$ cat src/rtl/alu_pkg.sv
// Shared ALU constants: default datapath width and the 4-bit operation codes.
// Decode and branch logic import the same definitions.
package alu_pkg;

   localparam int WIDTH_DATA = 32;

   typedef logic [3:0] alu_op_t;

   localparam alu_op_t ALU_NOP   = 4'h0;
   localparam alu_op_t ALU_ADD   = 4'h1;
   localparam alu_op_t ALU_SUB   = 4'h2;
   localparam alu_op_t ALU_SLL   = 4'h3;
   localparam alu_op_t ALU_SLT   = 4'h4;
   localparam alu_op_t ALU_SLTU  = 4'h5;
   localparam alu_op_t ALU_SRL   = 4'h6;
   localparam alu_op_t ALU_SRA   = 4'h7;
   localparam alu_op_t ALU_XOR   = 4'h8;
   localparam alu_op_t ALU_OR    = 4'h9;
   localparam alu_op_t ALU_AND   = 4'hA;
   localparam alu_op_t ALU_LUI   = 4'hB;
   localparam alu_op_t ALU_AUIPC = 4'hC;

endpackage

$ cat src/rtl/alu_shifter.sv
// Combinational barrel shifter: left logical, right logical, or right arithmetic.
// A shift amount of zero passes the operand through unchanged.
module alu_shifter
   import alu_pkg::*;
#(
   parameter int WIDTH_DATA = alu_pkg::WIDTH_DATA,
   parameter int SH_W       = $clog2(WIDTH_DATA)
) (
   input  logic [WIDTH_DATA-1:0] data_in,
   input  logic [SH_W-1:0]       shamt,
   input  logic                  left,
   input  logic                  arith,
   output logic [WIDTH_DATA-1:0] data_out
);

   always_comb begin
      data_out = '0;
      if (left) begin
         data_out = data_in << shamt;
      end else if (arith) begin
         data_out = $signed(data_in) >>> shamt;
      end else begin
         data_out = data_in >> shamt;
      end
   end

endmodule

$ cat src/rtl/alu_core.sv
// RV32I execute-stage ALU with one-cycle registered result and zero flag.
// Optional feature: define ALU_OVF_EN to add the registered signed `overflow` output.
module alu_core
   import alu_pkg::*;
#(
   parameter int WIDTH_DATA = alu_pkg::WIDTH_DATA
) (
   input  logic                  clk,
   input  logic                  rst,
   input  logic                  in_valid,
   input  logic [WIDTH_DATA-1:0] data1_in,
   input  logic [WIDTH_DATA-1:0] data2_in,
   input  logic [3:0]            select_alu,
   output logic                  out_valid,
   output logic [WIDTH_DATA-1:0] data_out,
   output logic                  zero
`ifdef ALU_OVF_EN
   ,
   output logic                  overflow
`endif
);

   localparam int SH_W = $clog2(WIDTH_DATA);

   // Handshake: in_valid qualifies operands and select for one cycle; out_valid
   // rises the following cycle with that result. There is no ready/backpressure.

   logic                  is_sub;
   logic [WIDTH_DATA-1:0] b_eff;
   logic [WIDTH_DATA-1:0] sum;
   logic                  lt_s;
   logic                  lt_u;
   logic [WIDTH_DATA-1:0] shift_res;
   logic [WIDTH_DATA-1:0] result;

   // SUB reuses the adder as A + ~B + 1
   assign is_sub = (select_alu == ALU_SUB);
   assign b_eff  = is_sub ? ~data2_in : data2_in;
   assign sum    = data1_in + b_eff + {{(WIDTH_DATA-1){1'b0}}, is_sub};
   assign lt_s   = $signed(data1_in) < $signed(data2_in);
   assign lt_u   = data1_in < data2_in;

   alu_shifter #(
      .WIDTH_DATA (WIDTH_DATA),
      .SH_W       (SH_W)
   ) u_shifter (
      .data_in  (data1_in),
      .shamt    (data2_in[SH_W-1:0]),
      .left     (select_alu == ALU_SLL),
      .arith    (select_alu == ALU_SRA),
      .data_out (shift_res)
   );

   always_comb begin
      result = '0;
      case (select_alu)
         ALU_ADD, ALU_SUB, ALU_AUIPC: result = sum;
         ALU_SLL, ALU_SRL, ALU_SRA:   result = shift_res;
         ALU_SLT:                     result = {{(WIDTH_DATA-1){1'b0}}, lt_s};
         ALU_SLTU:                    result = {{(WIDTH_DATA-1){1'b0}}, lt_u};
         ALU_XOR:                     result = data1_in ^ data2_in;
         ALU_OR:                      result = data1_in | data2_in;
         ALU_AND:                     result = data1_in & data2_in;
         ALU_LUI:                     result = data2_in;
         default:                     result = '0;
      endcase
   end

   always_ff @(posedge clk) begin
      if (rst) begin
         out_valid <= 1'b0;
         data_out  <= '0;
         zero      <= 1'b1;
      end else begin
         out_valid <= in_valid;
         if (in_valid) begin
            data_out <= result;
            zero     <= (result == '0);
         end
      end
   end

`ifdef ALU_OVF_EN
   logic ovf_next;

   // b_eff already carries the inverted B for SUB, so one same-sign rule covers both
   always_comb begin
      ovf_next = 1'b0;
      if (select_alu == ALU_ADD || select_alu == ALU_SUB || select_alu == ALU_AUIPC) begin
         ovf_next = (data1_in[WIDTH_DATA-1] == b_eff[WIDTH_DATA-1]) &&
                    (sum[WIDTH_DATA-1] != data1_in[WIDTH_DATA-1]);
      end
   end

   always_ff @(posedge clk) begin
      if (rst) begin
         overflow <= 1'b0;
      end else if (in_valid) begin
         overflow <= ovf_next;
      end
   end
`endif

endmodule

$ cat config.mk
export PLATFORM = ihp-sg13g2
export DESIGN_NAME = alu_core
export DESIGN_NICKNAME = d
export VERILOG_FILES = /design/src/rtl/alu_pkg.sv /design/src/rtl/alu_shifter.sv /design/src/rtl/alu_core.sv
export SDC_FILE = /design/constraint.sdc
export NUM_CORES = 1
export LEC_CHECK = 0
export BUFFER_PORTS_ARGS = -buffer_cell sg13g2_buf_1
export CORE_ASPECT_RATIO = 0.5
export CORE_MARGIN = 22
export CORE_UTILIZATION = 35
export CTS_CLUSTER_SIZE = 8
export DETAILED_ROUTE_END_ITERATION = 7
export SLEW_MARGIN = 20
export SYNTH_ARGS = -nofsm -noshare
export SYNTH_HDL_FRONTEND = slang
export SYNTH_HIERARCHICAL = 1
export SYNTH_SLANG_ARGS = --single-unit
export TNS_END_PERCENT = 10
$ cat constraint.sdc
create_clock -name clk -period 9.5 [get_ports clk]
set_input_delay 0.95 -clock clk [delete_from_list [all_inputs] [get_ports clk]]
set_output_delay 0.95 -clock clk [all_outputs]
set_load 0.03 [all_outputs]
==> impl_metrics.csv <==
group,metric,value,unit
finish,register_area,1670,sq um
finish,synthToLayoutAreaGrowth,4.27,%
floorplanning,nWellTaps,0,
min_path,whs_endpoint,"data_out[4]",
min_path,hold_depth,2,
sta,drv_fanout,0,
pwr,power_density,37.6,nW/um^2
floorplanning,die_area,86900,sq um
cts,clock_path_buffers,2,
synthesis,ys_seq_area_share,7.71,%
global_routing,grt_overflow,0,
sta,slew_headroom,77.4,%
synthesis,synth_area,21600,sq um
synthesis,synthCells,1827,
setup_path,cp_top_family,"simple AND/OR/NAND/NOR gates",
setup_path,reg2reg_to,"data_out[8]",
global_routing,grt_use_total,9.58,%
min_path,holdCritStartpoint,"data_out[4]",
finish,antenna_cells,0,
cts,path_clk_slew,0.02,ns
global_routing,grt_pass1_vias,14100,
cts,postCtsHoldBufs,0,
pwr,leakagePower,2480,nW
pwr,ir_drop,733,uV
sta,finClkSkew,0,ns
setup_path,critPathKind,"in -> reg",
sta,hold_violations,0,
setup_path,slowest_delay,0.31,ns
placement,dp_hpwl,56500,um
synthesis,yosys_warnings,4,
setup_path,r2r_setup_slack,8.86,ns
placement,gp_congestion,0.640,
cts,ctsResizeCount,0,
setup_path,cpMostUsedCell,"buf_1",
cts,clock-root-buffer,"buf_16",
sta,worst_slew_pin_slew,0.566,ns
setup_path,startpoint,"data2_in[0]",
setup_path,cpMaxStageDelayCell,"buf_1",
run_status,status,"completed",
synthesis,synth_top_cell_by_area,"mux4_1",
routing,first_iter_violations,1202,
global_routing,antenna_found_initial,0,
setup_path,worstSetupStartpointType,"input port",
sta,rsz0062_at_grt,"false",
cts,insertion_delay,0.16,ns
setup_path,cp_max_fo,8,
setup_path,cp-end-kind,"flop",
floorplanning,start_util,35.4,%
cts,cts.sinks,34,
placement,dp_cells,1992,
floorplanning,fp.dieH,220,um
floorplanning,die_x,395,um
synthesis,synth-seq-cells,34,
pwr,power,0.000849,W
finish,final_cell_mix,"353 x buf_1, 206 x o21ai_1, 196 x nor2_1",
cts,postCtsSetupBuffers,0,
floorplanning,core_area,61100,sq um
cts,h-tree-depth,3,
cts,cts_tree,"done",
finish,fill_cells,4092,
setup_path,rr_worst_depth,3,
routing,ant_nets,0,
floorplanning,rows,46,
sta,setup_violations,0,
global_routing,grt_max_degree,9,
finish,drive_gt1_share,2.04,%
floorplanning,io_pins,105,
setup_path,r2r_start,"data_out[8]",
setup_path,path_buf_inv,5,
sta,finalCritPeriodShare,52.7,%
sta,period_minus_slack,5.00,ns
finish,fin_nets,2074,
routing,drc,0,
setup_path,crit_chain,"buf_1 -> buf_1 -> buf_1 -> buf_1 -> buf_1 -> mux4_1 -> mux2_1 -> a22oi_1 -> nand3_1 -> nand3_1 -> and2_1 -> a21oi_1 -> a221oi_1 -> o21ai_1 -> nor4_1 -> nand4_1 -> nor4_1 -> nand4_1 -> nor4_1 -> nand4_1 -> nor4_1 -> nand4_1 -> o21ai_1",
sta,slew_violations,0,
synthesis,synth.area.top_cells,"mux4_1 10%, o21ai_1 8.6%, dfrbpq_1 7.7%",
routing,dr.pass1.iters,5,
routing,via_per_inst,7.33,
routing,wirelength,66400,um
finish,fin_cells,2007,
setup_path,crit_arrival,5.03,ns
finish,fin_util,36.9,%
synthesis,postSynthAreaPerCell,11.8,sq um
placement,port_buffers,104,
sta,tns,0,ns
synthesis,yosysUniqueCellTypes,41,
min_path,worstHoldPathType,"reg -> reg",
synthesis,synthDominantCellAreaShare,10.0,%
routing,vias,14700,
global_routing,grt_pass1_wl,98800,um
cts,cts_buffers,9,
job,cap_violations,0,
finish,multi_input_area,17300,sq um
routing,wl_per_cell,33.1,um
sta,clock.fmax,200,MHz
setup_path,crit_required,9.53,ns
finish,final_common_cell,"buf_1",
-- per-layer routing --
layer / routed length, um / vias to the layer above / GRT usage, %
Metal5: 943 / - / 0.338
Metal4: 5570 / 83 / 0.769
Metal3: 30300 / 805 / 15.8
Metal2: 29500 / 6845 / 22.2
Metal1: - / 6973 / -
-- through the flow --
| stage | hold slack [ns] | cell area, sq um | worst slack, ns |
|---|---|---|---|
| floorplan | 0.373 | 21900 | 5.59 |
| global placement | 0.292 | 22100 | 4.55 |
| detailed placement | 0.296 | 22100 | 4.49 |
| CTS | 0.303 | 22500 | 4.65 |
| global route | 0.324 | 22500 | 4.14 |
| finish | 0.300 | 22500 | 4.50 |
-- cells in the mapped netlist (all sizes together) --
library cell	n
or3	17
nor3	67
nand4	39
nand3	69
xor2	16
o21ai	206
and4	7
mux4	57
mux2	83
nand3b	6
buf	221
a21oi	124
a221oi	66
and2	36
and3	14
xnor2	105
nor2	202
a21o	30
or2	30
nand2b	44
nand2	123
nor2b	42
nor4	29
tiehi	1
dfrbpq	34
a22oi	83
inv	66
or4	10
-- report_power, final --
| group | internal (W) | switching, W |
|---|---|---|
| clock | 0.000139 | 0.0000513 |
| sequential | 0.000206 | 0.00000386 |
| combinational | 0.000167 | 0.000278 |
-- sequential cells by signal, summed over array words and instances, names as in the netlist --
signal and flops:
data_out 32, zero 1, out_valid 1
-- kinds of logic (layout without fill, tap and decap cells) --
logic type / Yosys count / in the layout / share of synthesized area [%]
AND/OR/NAND/NOR: 735 / 735 / 30.4
AO/OA/AOI/OAI: 509 / 509 / 24.3
buffers and inverters: 287 / 434 / 12.4
multiplexers: 140 / 140 / 17.0
XOR/XNOR: 121 / 121 / 8.12
flip-flops: 34 / 34 / 7.71
other: 1 / 34 / 0.0336
-- final cells by class --
type	instances	share of cell area [%]
Clock inverter	6	0.145
Timing Repair Buffer	353	11.4
Multi-Input combinational cell	1505	76.6
Inverter	66	1.61
Sequential cell	34	7.39
Clock buffer	9	1.81
Tie cell	34	1.09
-- how the worst max path moves through the flow --
stage          endpoint  slack (ns)  cells past startpoint
4_1_cts            zero        4.65                     24
2_1_floorplan      zero        5.59                     26
3_5_place_dp       zero        4.49                     24
5_1_grt            zero        4.14                     24
3_3_place_gp       zero        4.55                     24
6_report           zero        4.50                     23
-- tightest hold or removal path, cell delays in order (launching register included) --
cell	delay, ns
dfrbpq_1	0.17
nand2_1	0.04
a21oi_1	0.05
Note: power is estimated with default switching activity, not from simulation.
